[src/rtl/lora_cfg_sequencer_pkg.sv]
// Shared definitions for the SX1278 boot-time configurator: register map,
// SPI frame helper and sequencer state encoding.
package lora_cfg_sequencer_pkg;

  localparam logic [6:0] REG_OPMODE     = 7'h01;
  localparam logic [6:0] REG_FRF_MSB    = 7'h06;
  localparam logic [6:0] REG_FRF_MID    = 7'h07;
  localparam logic [6:0] REG_FRF_LSB    = 7'h08;
  localparam logic [6:0] REG_PA_CONFIG  = 7'h09;
  localparam logic [6:0] REG_MODEM_CFG1 = 7'h1D;
  localparam logic [6:0] REG_MODEM_CFG2 = 7'h1E;
  localparam logic [6:0] REG_SYNC_WORD  = 7'h39;

  localparam logic SPI_WRITE = 1'b1;

  typedef enum logic [2:0] {
    ST_IDLE,
    ST_LOAD,
    ST_ISSUE,
    ST_WAIT_LO,
    ST_GAP,
    ST_DONE,
    ST_ERROR
  } state_e;

  function automatic logic [15:0] make_frame(input logic [6:0] addr, input logic [7:0] data);
    return {SPI_WRITE, addr, data};
  endfunction

endpackage

[src/rtl/lora_cfg_sequencer_rom.sv]
// Fixed SX1278 register-write table: entry index -> {addr, data}.
// Entries past the table return a write of 0 to address 0.
module lora_cfg_sequencer_rom
  import lora_cfg_sequencer_pkg::*;
#(
  parameter int unsigned IDX_W = 4
) (
  input  logic [IDX_W-1:0] index,
  output logic [6:0]       addr,
  output logic [7:0]       data
);

  always_comb begin
    addr = '0;
    data = '0;
    case (int'(index))
      0: begin addr = REG_OPMODE;     data = 8'h80; end
      1: begin addr = REG_FRF_MSB;    data = 8'h6C; end
      2: begin addr = REG_FRF_MID;    data = 8'h80; end
      3: begin addr = REG_FRF_LSB;    data = 8'h00; end
      4: begin addr = REG_PA_CONFIG;  data = 8'h8F; end
      5: begin addr = REG_MODEM_CFG1; data = 8'h72; end
      6: begin addr = REG_MODEM_CFG2; data = 8'h74; end
      7: begin addr = REG_OPMODE;     data = 8'h81; end
      default: begin addr = '0; data = '0; end
    endcase
  end

endmodule

[src/rtl/lora_cfg_sequencer.sv]
// Walks the register table and hands each write to the SPI shifter as a
// 16-bit frame using a req/busy handshake with per-edge timeout.
module lora_cfg_sequencer
  import lora_cfg_sequencer_pkg::*;
#(
  parameter int unsigned NUM_ENTRIES    = 8,
  parameter int unsigned IDX_W          = 4,
  parameter int unsigned GAP_CYCLES     = 4,
  parameter int unsigned TIMEOUT_CYCLES = 64
) (
  input  logic             clk,
  input  logic             reset,
  input  logic             start,
  input  logic             abort,
  input  logic             spi_busy,
  output logic [15:0]      spi_word,
  output logic             spi_req,
  output logic             busy,
  output logic             done,
  output logic             error,
  output logic [IDX_W-1:0] index
);

  localparam int unsigned TMO_W = $clog2(TIMEOUT_CYCLES) + 1;
  localparam int unsigned GAP_W = $clog2(GAP_CYCLES) + 1;
  localparam logic [TMO_W-1:0] TMO_LAST = TMO_W'(TIMEOUT_CYCLES - 1);
  localparam logic [GAP_W-1:0] GAP_LAST = GAP_W'(GAP_CYCLES - 1);
  localparam logic [IDX_W-1:0] IDX_LAST = IDX_W'(NUM_ENTRIES - 1);

  state_e           state_q, state_d;
  logic [15:0]      spi_word_q, spi_word_d;
  logic             spi_req_q, spi_req_d;
  logic             busy_q, busy_d;
  logic             done_q, done_d;
  logic             error_q, error_d;
  logic [IDX_W-1:0] index_q, index_d;
  logic [TMO_W-1:0] tmo_q, tmo_d;
  logic [GAP_W-1:0] gap_q, gap_d;

  logic [6:0] rom_addr;
  logic [7:0] rom_data;

  lora_cfg_sequencer_rom #(.IDX_W(IDX_W)) u_rom (
    .index (index_q),
    .addr  (rom_addr),
    .data  (rom_data)
  );

  always_comb begin
    state_d    = state_q;
    spi_word_d = spi_word_q;
    spi_req_d  = spi_req_q;
    busy_d     = busy_q;
    done_d     = done_q;
    error_d    = error_q;
    index_d    = index_q;
    tmo_d      = tmo_q;
    gap_d      = gap_q;

    // abort outranks everything, including a coincident start
    if (abort && state_q != ST_IDLE) begin
      state_d   = ST_IDLE;
      spi_req_d = 1'b0;
      busy_d    = 1'b0;
    end else begin
      case (state_q)
        ST_IDLE, ST_DONE, ST_ERROR: begin
          if (start && !abort) begin
            index_d = '0;
            done_d  = 1'b0;
            error_d = 1'b0;
            busy_d  = 1'b1;
            state_d = ST_LOAD;
          end
        end
        ST_LOAD: begin
          spi_word_d = make_frame(rom_addr, rom_data);
          spi_req_d  = 1'b1;
          tmo_d      = '0;
          state_d    = ST_ISSUE;
        end
        ST_ISSUE: begin
          if (spi_busy) begin
            spi_req_d = 1'b0;
            tmo_d     = '0;
            state_d   = ST_WAIT_LO;
          end else if (tmo_q == TMO_LAST) begin
            spi_req_d = 1'b0;
            busy_d    = 1'b0;
            error_d   = 1'b1;
            state_d   = ST_ERROR;
          end else begin
            tmo_d = tmo_q + TMO_W'(1);
          end
        end
        ST_WAIT_LO: begin
          if (!spi_busy) begin
            gap_d   = '0;
            state_d = ST_GAP;
          end else if (tmo_q == TMO_LAST) begin
            busy_d  = 1'b0;
            error_d = 1'b1;
            state_d = ST_ERROR;
          end else begin
            tmo_d = tmo_q + TMO_W'(1);
          end
        end
        ST_GAP: begin
          if (gap_q == GAP_LAST) begin
            if (index_q == IDX_LAST) begin
              done_d  = 1'b1;
              busy_d  = 1'b0;
              state_d = ST_DONE;
            end else begin
              index_d = index_q + IDX_W'(1);
              state_d = ST_LOAD;
            end
          end else begin
            gap_d = gap_q + GAP_W'(1);
          end
        end
        default: state_d = ST_IDLE;
      endcase
    end
  end

  always_ff @(posedge clk) begin
    if (reset) begin
      state_q    <= ST_IDLE;
      spi_word_q <= '0;
      spi_req_q  <= 1'b0;
      busy_q     <= 1'b0;
      done_q     <= 1'b0;
      error_q    <= 1'b0;
      index_q    <= '0;
      tmo_q      <= '0;
      gap_q      <= '0;
    end else begin
      state_q    <= state_d;
      spi_word_q <= spi_word_d;
      spi_req_q  <= spi_req_d;
      busy_q     <= busy_d;
      done_q     <= done_d;
      error_q    <= error_d;
      index_q    <= index_d;
      tmo_q      <= tmo_d;
      gap_q      <= gap_d;
    end
  end

  assign spi_word = spi_word_q;
  assign spi_req  = spi_req_q;
  assign busy     = busy_q;
  assign done     = done_q;
  assign error    = error_q;
  assign index    = index_q;

endmodule

[config.mk]
export PLATFORM = asap7
export DESIGN_NAME = lora_cfg_sequencer
export DESIGN_NICKNAME = d
export VERILOG_FILES = /design/src/rtl/lora_cfg_sequencer_pkg.sv /design/src/rtl/lora_cfg_sequencer_rom.sv /design/src/rtl/lora_cfg_sequencer.sv
export SDC_FILE = /design/constraint.sdc
export NUM_CORES = 1
export LEC_CHECK = 0
export BUFFER_PORTS_ARGS = -buffer_cell BUFx4_ASAP7_75t_R
export CAP_MARGIN = 20
export CORE_ASPECT_RATIO = 0.6
export CORE_MARGIN = 1.2
export CORE_UTILIZATION = 50
export CORNER = BC
export DETAILED_ROUTE_END_ITERATION = 16
export GPL_ROUTABILITY_DRIVEN = 1
export PLACE_DENSITY = 0.72
export REMOVE_ABC_BUFFERS = 1
export SLEW_MARGIN = 25
export SYNTH_ARGS = -nofsm -noshare
export SYNTH_HDL_FRONTEND = slang
export SYNTH_HIERARCHICAL = 1
export SYNTH_MINIMUM_KEEP_SIZE = 0
export SYNTH_SLANG_ARGS = --single-unit
[constraint.sdc]
# times in ps, capacitances in fF
create_clock -name clk -period 230 [get_ports clk]
set_input_delay 34.5 -clock clk [delete_from_list [all_inputs] [get_ports clk]]
set_output_delay 34.5 -clock clk [all_outputs]
set_load 10 [all_outputs]
* After elaboration in Yosys (flattened, before gate mapping)
Memory sizes are Yosys's and may differ from the RTL's. A register that Yosys moved wholly into a read port is not among the register bits.
Cells that the tools add are included.
** Word-level totals
- ROM bits :: 104
- Register bits :: 37
- Input port bits :: 5
- Memories :: 1
** Memories
- (no name shown) :: depth 8, bits a word 13, rd ports 1, clocked after Yosys merged registers in 1, wr ports 0, RTL line lora_cfg_sequencer_rom.sv:16 : case (int'(index))
** Cells by class
- Bitwise operators :: 1
- Reductions and logical operators :: 22
- Eq/ne operators :: 18
- Muxes and demuxes :: 39
- $add $sub $neg :: 3
** Operators with widths (count)
- 3-bit 2-to-1 mux :: 10
- 7-bit 2-to-1 mux :: 3
- 7-bit case mux with 3 select lines :: 1
- 2-bit != test, second input constant :: 8
- 15-bit 2-to-1 mux :: 1
- 3-bit case mux with 5 select lines :: 1
- 5-bit AND reduction :: 3
- 1-bit 2-to-1 mux :: 14
- 4-bit 2-to-1 mux :: 3
- 3-bit by 2-bit == test with 1-bit output, second input constant :: 3
- 3-bit == test, second input constant :: 3
- 3-bit nonzero test :: 3
- 4-bit case mux with 2 select lines :: 1
- 7-bit by 1-bit adder with 7-bit output, second input constant :: 1
- 7-bit by 6-bit == test with 1-bit output, second input constant :: 1
- 3-bit case mux with 2 select lines :: 1
- 2-bit AND reduction :: 3
- 6-bit AND reduction :: 1
- 2-bit nonzero test :: 3
- 4-bit by 1-bit adder with 4-bit output, second input constant :: 1
- 4-bit by 3-bit == test with 1-bit output, second input constant :: 1
- 1-bit case mux with 2 select lines :: 2
- 1-bit case mux with 4 select lines :: 1
- 4-bit AND reduction :: 1
- other kinds (12) :: 13

* Logic depth before layout (Yosys ltp)
Gate-level depths: netlist (run 1).
- Word-level depth :: 6
- Depth in mapped cells :: 7
- Gate-level depth less buffers :: 6

* Cells and area by module
Netlist (run 1), hierarchy kept.
** By module, submodules not included
- lora_cfg_sequencer :: area each 29.233 µm², sequential area each 10.789 µm², times used 1, cells each 243
- lora_cfg_sequencer_rom :: area each 3.441 µm², sequential area each 0.000 µm², times used 1, cells each 35

* Worst setup path after synthesis (run 1)
Ideal clock, no wire load.
- Path type :: reg-to-reg
- Start :: register, netlist name index[0]
- End :: register spi_word_q[6] (netlist: spi_word[6])
- Path slack :: 33.7 ps
- Cell stages (with the launch flop) :: 8
- Data arrival time :: 181.1 ps
- Path through :: DFFHQNx1 -> INVx1 -> BUFx6f -> INVx2 -> OR3x1 -> OAI21x1 -> BUFx2 -> OA211x2
** RTL lines
- end signal, assigned :: RTL line lora_cfg_sequencer.sv:140 : spi_word_q <= spi_word_d;
- end, declared :: RTL line lora_cfg_sequencer.sv:31 : logic [15:0] spi_word_q, spi_word_d;

* Worst setup path after layout (run 1)
- Start :: register state_q[2]
- End :: register index_q[1] (netlist: index[1])
** On the way
- Cells in the longest elaborated chain, start to end :: 4
- Elaborated cells between the ends (all ways) :: 14
- Classes of those cells :: 6 x eq/ne; 1 x mux; 1 x bitwise; 6 x reduce/logical
** Ends and longest elaborated chain
- start, declared :: RTL line lora_cfg_sequencer.sv:30 : state_e state_q, state_d;
- start signal, assigned :: RTL line lora_cfg_sequencer.sv:139 : state_q <= state_d;
- 3-bit == test (tied with other cells) :: RTL line lora_cfg_sequencer.sv:66 : case (state_q)
- 3-bit OR reduction or 1-bit logical AND (tied branches) :: RTL line lora_cfg_sequencer.sv:66, lora_cfg_sequencer.sv:61
- 2-bit != test (no line) (tied with other cells)
- 5-bit AND reduction (no line)
- end signal, assigned :: RTL line lora_cfg_sequencer.sv:145 : index_q <= index_d;
- end, declared :: RTL line lora_cfg_sequencer.sv:36 : logic [IDX_W-1:0] index_q, index_d;
Several ways; a longest one is shown, not always the timed one.
A chain may end at the register's enable or synchronous reset.

==> results of run 1 <==
## area by class of cell
type | count | area [um2]
fill | 342 | 25.7
multi-input combinational | 176 | 17.9
sequential | 37 | 10.8
timing repair buffer | 32 | 3.27
inverter | 43 | 1.97
tap | 44 | 1.28
clock buffer | 7 | 0.554
tie | 2 | 0.0875
clock inverter | 1 | 0.0729
## worst register-to-register path: stages (launching register included)
cell,delay [ps]
DFFHQNx1,40
BUFx3,26
NOR2x2,29
AND2x4,21
OR3x2,34
OR5x1,38
OAI21x1,7
## registers in the layout, summed over array words and instances (netlist names)
register	flops
spi_req	1
error	1
gap_q	3
tmo_q	7
spi_word	16
index	4
busy	1
state_q	3
done	1
## power groups by stage
stage	logic, mW	registers [mW]	clock network (mW)
after global placement	0.501	0.342	0
final	0.502	0.332	0.131
after floorplan	0.389	0.363	0
after global routing	0.521	0.335	0.140
after CTS	0.501	0.332	0.134
after detailed placement	0.500	0.343	0
## placed cells by master (no fill, tap or decap), drive strengths merged, types with 3 or more instances in the layout
cell type	Yosys	routed
INV	43	44
BUF	21	39
DFFHQN	37	37
NAND2	35	35
NOR2	20	20
OA211	18	18
OR3	17	17
OA21	16	16
AND3	11	11
AO21	11	11
AOI21	10	10
OAI21	7	7
OR2	7	7
AO32	4	4
AND2	4	4
AO221	3	3
AND4	3	3
XNOR2	3	3
## through the flow
step                setup slack, ps  setup TNS, ps
floorplan                     -6.35          -95.2
global placement               32.7              0
detailed placement             30.9              0
CTS                            27.8              0
global route                   21.0              0
finish                         26.7              0
## per-layer routing
metal	share of wire [%]	up-vias	GRT usage [%]
M1	-	948	-
M4	9.8	25	2.58
M5	3.2	0	1.79
M3	41	123	9.95
M7	0	-	0
M6	0	0	0
M2	45	1194	16.9
## worst min path at each step
| stage | endpoint | cells past startpoint |
|---|---|---|
| 2_1_floorplan | spi_word[15] | 1 |
| 3_3_place_gp | spi_word[15] | 1 |
| 3_5_place_dp | spi_word[15] | 1 |
| 4_1_cts | spi_word[15] | 2 |
| 5_1_grt | spi_word[15] | 2 |
| 6_report | spi_word[15] | 2 |
## kinds of logic after synthesis
family	after synthesis	share of synthesized area [%]
compound gates	71	24.2
xor+xnor	4	2.05
fa+ha+maj	1	0.402
buf+inv	64	12.1
flops	37	33.0
other cells	1	0.134
simple gates	100	28.1
==> impl_metrics.json, run 1 <==
{
  "m2_length_um": 254,
  "ys_warn_count": 33,
  "yosysMostFrequentCell": "INVx1",
  "ant_nets": 0,
  "dpl-instance-area_um2": 35.3,
  "fin_util_pct": 58.3,
  "cp_max_fo": 16,
  "critPathCaptureType": "flop",
  "wirelength_um": 559,
  "track_usage_pct": 6.34,
  "viasPerCell": 6.70,
  "switching_share_pct": 41.7,
  "ys_top_cells_by_area": "DFFHQNx1, NAND2x1, OA211x2, INVx1, NOR2x1",
  "regToRegEndpoint": "index[1]",
  "drtPass1Iterations": 2,
  "yosys.area.top_type": "DFFHQNx1",
  "fmax_ghz": 4.92,
  "critPathKind": "flop to flop",
  "path_cells": "BUFx3 -> NOR2x2 -> AND2x4 -> OR3x2 -> OR5x1 -> OAI21x1",
  "cts_tree": "built",
  "slowest_delay_ps": 40,
  "worstReg2RegStart": "state_q[2]",
  "drive_gt1_share_pct": 33.2,
  "layout.nets": 302,
  "p_comb_share_pct": 52.0,
  "hold_path_class": "input port to flop",
  "fin_crit_sh_pct": 88.4,
  "status": "finished clean",
  "finClkSkew_ps": 3.29,
  "rsz0062_at_grt": "false",
  "die-area_um2": 111,
  "crit_family": "simple AND/OR/NAND/NOR gates",
  "r2r_setup_slack_ps": 27,
  "slowest_stage": "DFFHQNx1",
  "first_iter_violations": 66,
  "cts_buffer_depth": 2,
  "port_buffers": 28,
  "fin_cells": 342,
  "ys.flop_type": "DFFHQNx1",
  "root_buffer": "BUFx2",
  "finalMaxSlewViolations": 0,
  "crit_path_end": "index[1]",
  "max_cap_violations": 0,
  "wire_per_inst_um": 1.63,
  "clock_power_share_pct": 13.6,
  "p_switching_uw": 402,
  "dieWidth_um": 12.8,
  "crit_cells": 6,
  "syn_inst": 278,
  "p_leak_nw": 23.9,
  "p_int_uw": 563,
  "finalHoldViolCount": 0,
  "yosysSeqAreaShare_pct": 33.0,
  "detailed_place_hpwl_um": 423,
  "crit_arrival_ps": 233,
  "via_count": 2290,
  "whs_ps": 15.5,
  "synthDistinctLibCells": 36,
  "cts_hold_buffers": 0,
  "worstMarginPinSlew_ps": 94.1,
  "grt_max_degree": 32,
  "power_density_mw_per_mm2": 26900,
  "dp.cells": 334,
  "grt_pass1_wl_um": 942,
  "n_antenna_cell": 0,
  "finalSetupViolCount": 0,
  "power_uw": 965,
  "coreArea_um2": 61.6,
  "cp.required_ps": 259,
  "synth_top_area_share_pct": 33.0,
  "stdcell_area_um2": 35.9,
  "min_period_ps": 203,
  "cts_max_level": 2,
  "ys_ff_latch": 37,
  "die_h_um": 8.66,
  "cts_sinks": 37,
  "cp-startpoint": "state_q[2]",
  "overflow": 0,
  "path_buf_inv": 1,
  "grt_pass1_vias": 2065,
  "ir_worst_vdd_v": 0.0101,
  "clkTransAtPathRegs_ps": 26,
  "dr_wl_m3_um": 230,
  "area_growth_pct": 9.91,
  "cts_resized": 0,
  "dr_wl_m4_um": 55,
  "syn_area_um2": 32.7,
  "rows": 22,
  "cts_setup_buffers": 0,
  "slew_headroom_pct": 70.6,
  "avgSynthCellArea_um2": 0.118,
  "start_util_pct": 53.1,
  "gp_congestion": 0.521,
  "async_reset_ff_share_pct": 0,
  "worstRegToRegCells": 6,
  "min-delay-start": "reset",
  "clk_latency_ps": 39,
  "ys_top_cells_by_count": "INVx1, DFFHQNx1, NAND2x1",
  "p_seq_share_pct": 34.4,
  "cp-start-kind": "flop",
  "numCtsBuffers": 5,
  "drcViolationCount": 0,
  "boundaryPins": 29
}
(Power assumes the default switching activity.)
==> run 2, diff against run 1 <==
--- a/config.mk
+++ b/config.mk
@@ -7,17 +7,17 @@
 export LEC_CHECK = 0
 export BUFFER_PORTS_ARGS = -buffer_cell BUFx4_ASAP7_75t_R
 export CAP_MARGIN = 20
+export CELL_PAD_IN_SITES_DETAIL_PLACEMENT = 2
+export CELL_PAD_IN_SITES_GLOBAL_PLACEMENT = 2
 export CORE_ASPECT_RATIO = 0.6
 export CORE_MARGIN = 1.2
-export CORE_UTILIZATION = 50
+export CORE_UTILIZATION = 38
 export CORNER = BC
 export DETAILED_ROUTE_END_ITERATION = 16
 export GPL_ROUTABILITY_DRIVEN = 1
-export PLACE_DENSITY = 0.72
+export PLACE_DENSITY_LB_ADDON = 0.1
 export REMOVE_ABC_BUFFERS = 1
 export SLEW_MARGIN = 25
 export SYNTH_ARGS = -nofsm -noshare
 export SYNTH_HDL_FRONTEND = slang
-export SYNTH_HIERARCHICAL = 1
-export SYNTH_MINIMUM_KEEP_SIZE = 0
 export SYNTH_SLANG_ARGS = --single-unit
==> run 2 against run 1 <==
  * Synthesized cell count shrank 9.0%
  * Critical path type unchanged
  * Largest power group unchanged
  * Clock-buffer cell count grew 1
  * Highest routed layer unchanged
  * Core utilization shrank 9.7 points
==> impl_metrics.json, run 2 <==
{
  "root_buffer": "BUFx4",
  "r2r_setup_slack_ps": 3,
  "ys_top_cells_by_area": "DFFHQNx1, OR3x1, OA21x2, INVx1, AND3x1",
  "wire_per_inst_um": 2.03,
  "ir_worst_vdd_v": 0.00807,
  "die_h_um": 9.60,
  "avgSynthCellArea_um2": 0.130,
  "area_growth_pct": 23.9,
  "coreArea_um2": 83.8,
  "p_leak_nw": 29.4,
  "synth_top_area_share_pct": 39.1,
  "yosys.area.top_type": "DFFHQNx1",
  "syn_inst": 253,
  "hold_path_end": "index[3]",
  "synthDistinctLibCells": 39,
  "tns_ps": 0,
  "dr_wl_m4_um": 55,
  "dpl-instance-area_um2": 38.9,
  "drive_gt1_share_pct": 44.1,
  "cp-start-kind": "flop",
  "boundaryPins": 29,
  "stdcell_area_um2": 40.7,
  "ys_warn_count": 1,
  "cts_max_level": 2,
  "grt_max_degree": 15,
  "critPathKind": "flop to flop",
  "slew_headroom_pct": 75.7,
  "drtPass1Iterations": 4,
  "hold_depth": 2,
  "overflow": 0,
  "finalSetupViolCount": 0,
  "rsz0062_at_grt": "true",
  "viasPerCell": 6.53,
  "n_antenna_cell": 0,
  "cp.required_ps": 266,
  "ys.flop_type": "DFFHQNx1",
  "rows": 26,
  "ant_nets": 0,
  "cts_buffer_depth": 2,
  "cts_sinks": 44,
  "ys_ff_latch": 44,
  "wirelength_um": 746,
  "yosysMostFrequentCell": "DFFHQNx1",
  "syn_area_um2": 32.8,
  "numCtsBuffers": 5,
  "max_cap_violations": 0,
  "finClkSkew_ps": 2.20,
  "track_usage_pct": 6.73,
  "grt_pass1_wl_um": 1160,
  "crit_arrival_ps": 263,
  "worstReg2RegStart": "state_q[1]",
  "ys_top_cells_by_count": "DFFHQNx1, INVx1, OR3x1",
  "yosysSeqAreaShare_pct": 39.1,
  "min-delay-start": "reset",
  "gp_congestion": 0.590,
  "layout_common_cells": "DFFHQNx1, BUFx3, INVx1, BUFx4, OR3x1",
  "port_buffers": 26,
  "hold_path_class": "input port to flop",
  "start_util_pct": 39.2,
  "status": "finished clean",
  "async_reset_ff_share_pct": 0,
  "detailed_place_hpwl_um": 588,
  "first_iter_violations": 61,
  "dieWidth_um": 14.4,
  "fmax_ghz": 4.40,
  "critPathCaptureType": "flop",
  "fin_crit_sh_pct": 98.7,
  "worstRegToRegCells": 8,
  "m2_length_um": 404,
  "clk_latency_ps": 43,
  "dr_wl_m3_um": 270,
  "cts_hold_buffers": 0,
  "finalHoldViolCount": 0,
  "fin_util_pct": 48.6,
  "power_mw": 1.11,
  "top_layer_used": "M5",
  "via_count": 2398,
  "final_common_cell": "DFFHQNx1",
  "grt_pass1_vias": 2199,
  "worstMarginPinSlew_ps": 77.8,
  "finalMaxSlewViolations": 0,
  "power_density_mw_per_mm2": 27200,
  "die-area_um2": 138,
  "clkTransAtPathRegs_ps": 19,
  "layout.nets": 319,
  "cts_tree": "built",
  "min_period_ps": 227,
  "cp_max_fo": 6,
  "drcViolationCount": 0
}
-- run 2: changes by cell type after synthesis, sizes merged, moves of 3 or more --
cell,previous run,this run
NAND2,35,12
OA211,18,7
OR4,1,9
AND2,4,11
DFFHQN,37,44
INV,43,36
AOI21,10,4
BUF,21,16
NOR2,20,15
AND3,11,15
OR2,7,3
OR3,17,21
AO221,3,0
AO32,4,1
-- run 2: what timing repair did --
action	in CTS	in global routing
gates cloned	0	0
setup buffers	0	4
pin swaps	0	11
resized for setup	3	5
endpoints found under the hold margin	0	0
endpoints found under the setup margin	8	7
-- run 2: routing by layer --
metal | track usage (%) | vias up
M1 | - | 962
M2 | 19.3 | 1324
M4 | 2.24 | 14
M7 | 0 | -
M3 | 9.95 | 98
M5 | 1.26 | 0
M6 | 0 | 0
-- run 2: cell type report --
class / instances / area (um2)
Sequential cell: 44 / 12.8
Tap cell: 52 / 1.52
Tie cell: 2 / 0.0875
Multi-Input combinational cell: 156 / 16.6
Clock buffer: 8 / 1.14
Timing Repair Buffer: 69 / 6.65
Inverter: 36 / 1.84
Fill cell: 536 / 43.1
-- run 2: stage by stage --
step / worst slack (ps) / hold WS [ps] / std cells
2_1_floorplan: -44.6 / 29.2 / 238
3_3_place_gp: -7.20 / 36.0 / 355
3_5_place_dp: -11.7 / 36.4 / 355
4_1_cts: 1.51 / 7.61 / 363
5_1_grt: -0.691 / 8.56 / 367
6_report: 2.92 / 8.90 / 367
-- run 2: cells by family (layout without fill, tap and decap cells) --
family	count (synthesis)	in the layout	share of synthesized area [%]
and+or+nand+nor	93	93	26.8
AOI/OAI and AO/OA	55	55	19.5
buffers and inverters	52	113	10.8
DFF	44	44	39.1
xor gates and xnor gates	5	5	2.53
adders and majority gates	3	3	1.20
other	1	2	0.133
-- run 2: where the power goes --
group	leakage [nW]	switching, mW	internal, mW
combinational	21.2	0.267	0.246
sequential	7.21	0.0201	0.350
clock	0.968	0.0990	0.126
total	29.4	0.386	0.722
-- run 2: worst max path at each step --
| stage | start | to | slack [ps] | cells past startpoint |
|---|---|---|---|---|
| after floorplan | state_q[2] | flop | -45 | 8 |
| after global routing | state_q[1] | flop | -0.7 | 8 |
| after global placement | state_q[1] | flop | -7 | 7 |
| after detailed placement | state_q[1] | flop | -12 | 7 |
| final | state_q[1] | flop | 3 | 8 |
| after CTS | state_q[0] | flop | 2 | 9 |
-- run 2: worst max-delay path, cell delays in order, from the launching register on --
cell	delay, ps
DFFHQNx2	57
AND2x4	23
AO21x2	25
AND4x1	19
AND2x2	15
OR3x2	31
BUFx6f	18
NOR2x2	8
XNOR2x2	21
==> run 3, diff against run 2 <==
--- a/config.mk
+++ b/config.mk
@@ -11,7 +11,7 @@
 export CELL_PAD_IN_SITES_GLOBAL_PLACEMENT = 2
 export CORE_ASPECT_RATIO = 0.6
 export CORE_MARGIN = 1.2
-export CORE_UTILIZATION = 38
+export CORE_UTILIZATION = 35
 export CORNER = BC
 export DETAILED_ROUTE_END_ITERATION = 16
 export GPL_ROUTABILITY_DRIVEN = 1
==> run 3 against run 2 <==
  * Clock-buffer cell count down 2
  * Flip-flop and latch count unchanged
  * Fmax about the same
  * Core utilization down 3.3 points
  * Critical path type unchanged
  * Largest power group unchanged
  * Highest routed layer unchanged
==> impl_metrics.json, run 3 (synthesis gave the netlist of run 2 again) <==
{
  "stdcell_area_um2": 41.0,
  "critPathCaptureType": "flop",
  "root_buffer": "BUFx4",
  "fin_crit_sh_pct": 98.8,
  "worstReg2RegStart": "state_q[2]",
  "finalSetupViolCount": 0,
  "seq_area_um2": 12.8,
  "power_mw": 1.10,
  "start_util_pct": 36.3,
  "status": "finished clean",
  "die_h_um": 9.90,
  "drtPass1Iterations": 2,
  "dpl-instance-area_um2": 39.1,
  "cts_buffer_depth": 2,
  "crit_arrival_ps": 271,
  "grt_max_degree": 16,
  "wire_per_inst_um": 1.95,
  "min_period_ps": 227,
  "fin_util_pct": 45.3,
  "cts_tree": "built",
  "slowest_stage": "DFFHQNx1",
  "cp-startpoint": "state_q[2]",
  "critPathKind": "flop to flop",
  "grt_pass1_wl_um": 1160,
  "ant_nets": 0,
  "ir_worst_vdd_v": 0.00541,
  "fmax_ghz": 4.40,
  "port_buffers": 26,
  "finClkSkew_ps": 2.64,
  "numCtsBuffers": 5,
  "dieWidth_um": 14.9,
  "p_leak_nw": 29.7,
  "slew_headroom_pct": 76.6,
  "cts_sinks": 44,
  "tns_ps": 0,
  "via_count": 2361,
  "wirelength_um": 729,
  "multi_input_area_um2": 16.5,
  "cp.required_ps": 274,
  "top_layer_used": "M5",
  "area_growth_pct": 24.8,
  "gp_congestion": 0.548,
  "layout_common_cells": "DFFHQNx1, BUFx3, INVx1, BUFx4, OR3x1",
  "cts_hold_buffers": 0,
  "track_usage_pct": 6.20,
  "viasPerCell": 6.33,
  "rows": 27,
  "dr_wl_m4_um": 35,
  "finalMaxSlewViolations": 0,
  "layout.nets": 323,
  "place_worst_setup_slack_ps": -14.3,
  "clkTransAtPathRegs_ps": 21,
  "die-area_um2": 148,
  "dr_wl_m3_um": 289,
  "coreArea_um2": 90.5,
  "m2_length_um": 390,
  "hold_path_class": "input port to flop",
  "n_fill_cell": 584,
  "overflow": 0,
  "r2r_setup_slack_ps": 3,
  "finalHoldViolCount": 0,
  "power_density_mw_per_mm2": 26900,
  "worstMarginPinSlew_ps": 75.0,
  "drcViolationCount": 0,
  "grt_pass1_vias": 2271,
  "cts_max_level": 2,
  "first_iter_violations": 31,
  "path_cells": "BUFx6f -> INVx8 -> MAJx2 -> AO31x2 -> OR5x1 -> AO21x2 -> OR3x1 -> AND2x2",
  "worstRegToRegCells": 8,
  "slowest_delay_ps": 44,
  "max_cap_violations": 0,
  "cp_max_fo": 7,
  "drive_gt1_share_pct": 44.2,
  "layout_setup_ws_ps": 2.76,
  "clk_latency_ps": 43,
  "detailed_place_hpwl_um": 568,
  "n_antenna_cell": 0,
  "boundaryPins": 29,
  "cp-start-kind": "flop"
}
## run 3: cell types whose count changed in the layout (fill, tap and decap cells not counted), sizes merged
cell / delta
BUF: +2
INV: +2
## run 3: critical path: cells and delay by family, from the launching register on
kind	cells	cell delay [ps]
adders and majority gates	1	26
AOI/OAI and AO/OA	2	47
DFF	1	44
and+or+nand+nor	3	80
buffers and inverters	2	25
## run 3: how the worst min path moves through the flow
stage          startpoint        to  slack [ps]  depth (start not counted)
5_1_grt             reset  gap_q[1]          11                          2
3_5_place_dp         done      done          37                          1
3_3_place_gp         done      done          37                          1
4_1_cts             reset  gap_q[1]          10                          2
6_report            reset  gap_q[1]          11                          2
2_1_floorplan       reset  gap_q[1]          29                          1
## run 3: final cells by class
class                           instances  share of cell area (%)
Clock inverter                          2                   0.462
Sequential cell                        44                    31.3
Tap cell                               54                    3.84
Clock buffer                            6                    2.31
Multi-Input combinational cell        156                    40.3
Tie cell                                2                   0.213
Inverter                               36                    4.48
Timing Repair Buffer                   73                    17.1
## run 3: metrics by stage
stage | instances | hold slack [ps]
6_report | 373 | 11.2
5_1_grt | 373 | 11.0
4_1_cts | 367 | 10.3
3_5_place_dp | 358 | 36.6
3_3_place_gp | 358 | 36.9
2_1_floorplan | 238 | 29.2
## run 3: per-layer routing
metal,GRT usage [%],up-vias
M4,2.24,19
M2,16.7,1305
M5,1.14,0
M7,0,-
M1,-,971
M3,10.2,66
M6,0,0
## run 3: what timing repair did
item | in CTS | in global routing
endpoints found under the setup margin | 11 | 8
setup buffers | 1 | 6
pin swaps | 0 | 7
resized for setup | 2 | 2
## run 3: where the power goes
| part | switching, mW | internal [mW] |
|---|---|---|
| clock | 0.111 | 0.117 |
| sequential | 0.0198 | 0.350 |
| combinational | 0.263 | 0.243 |
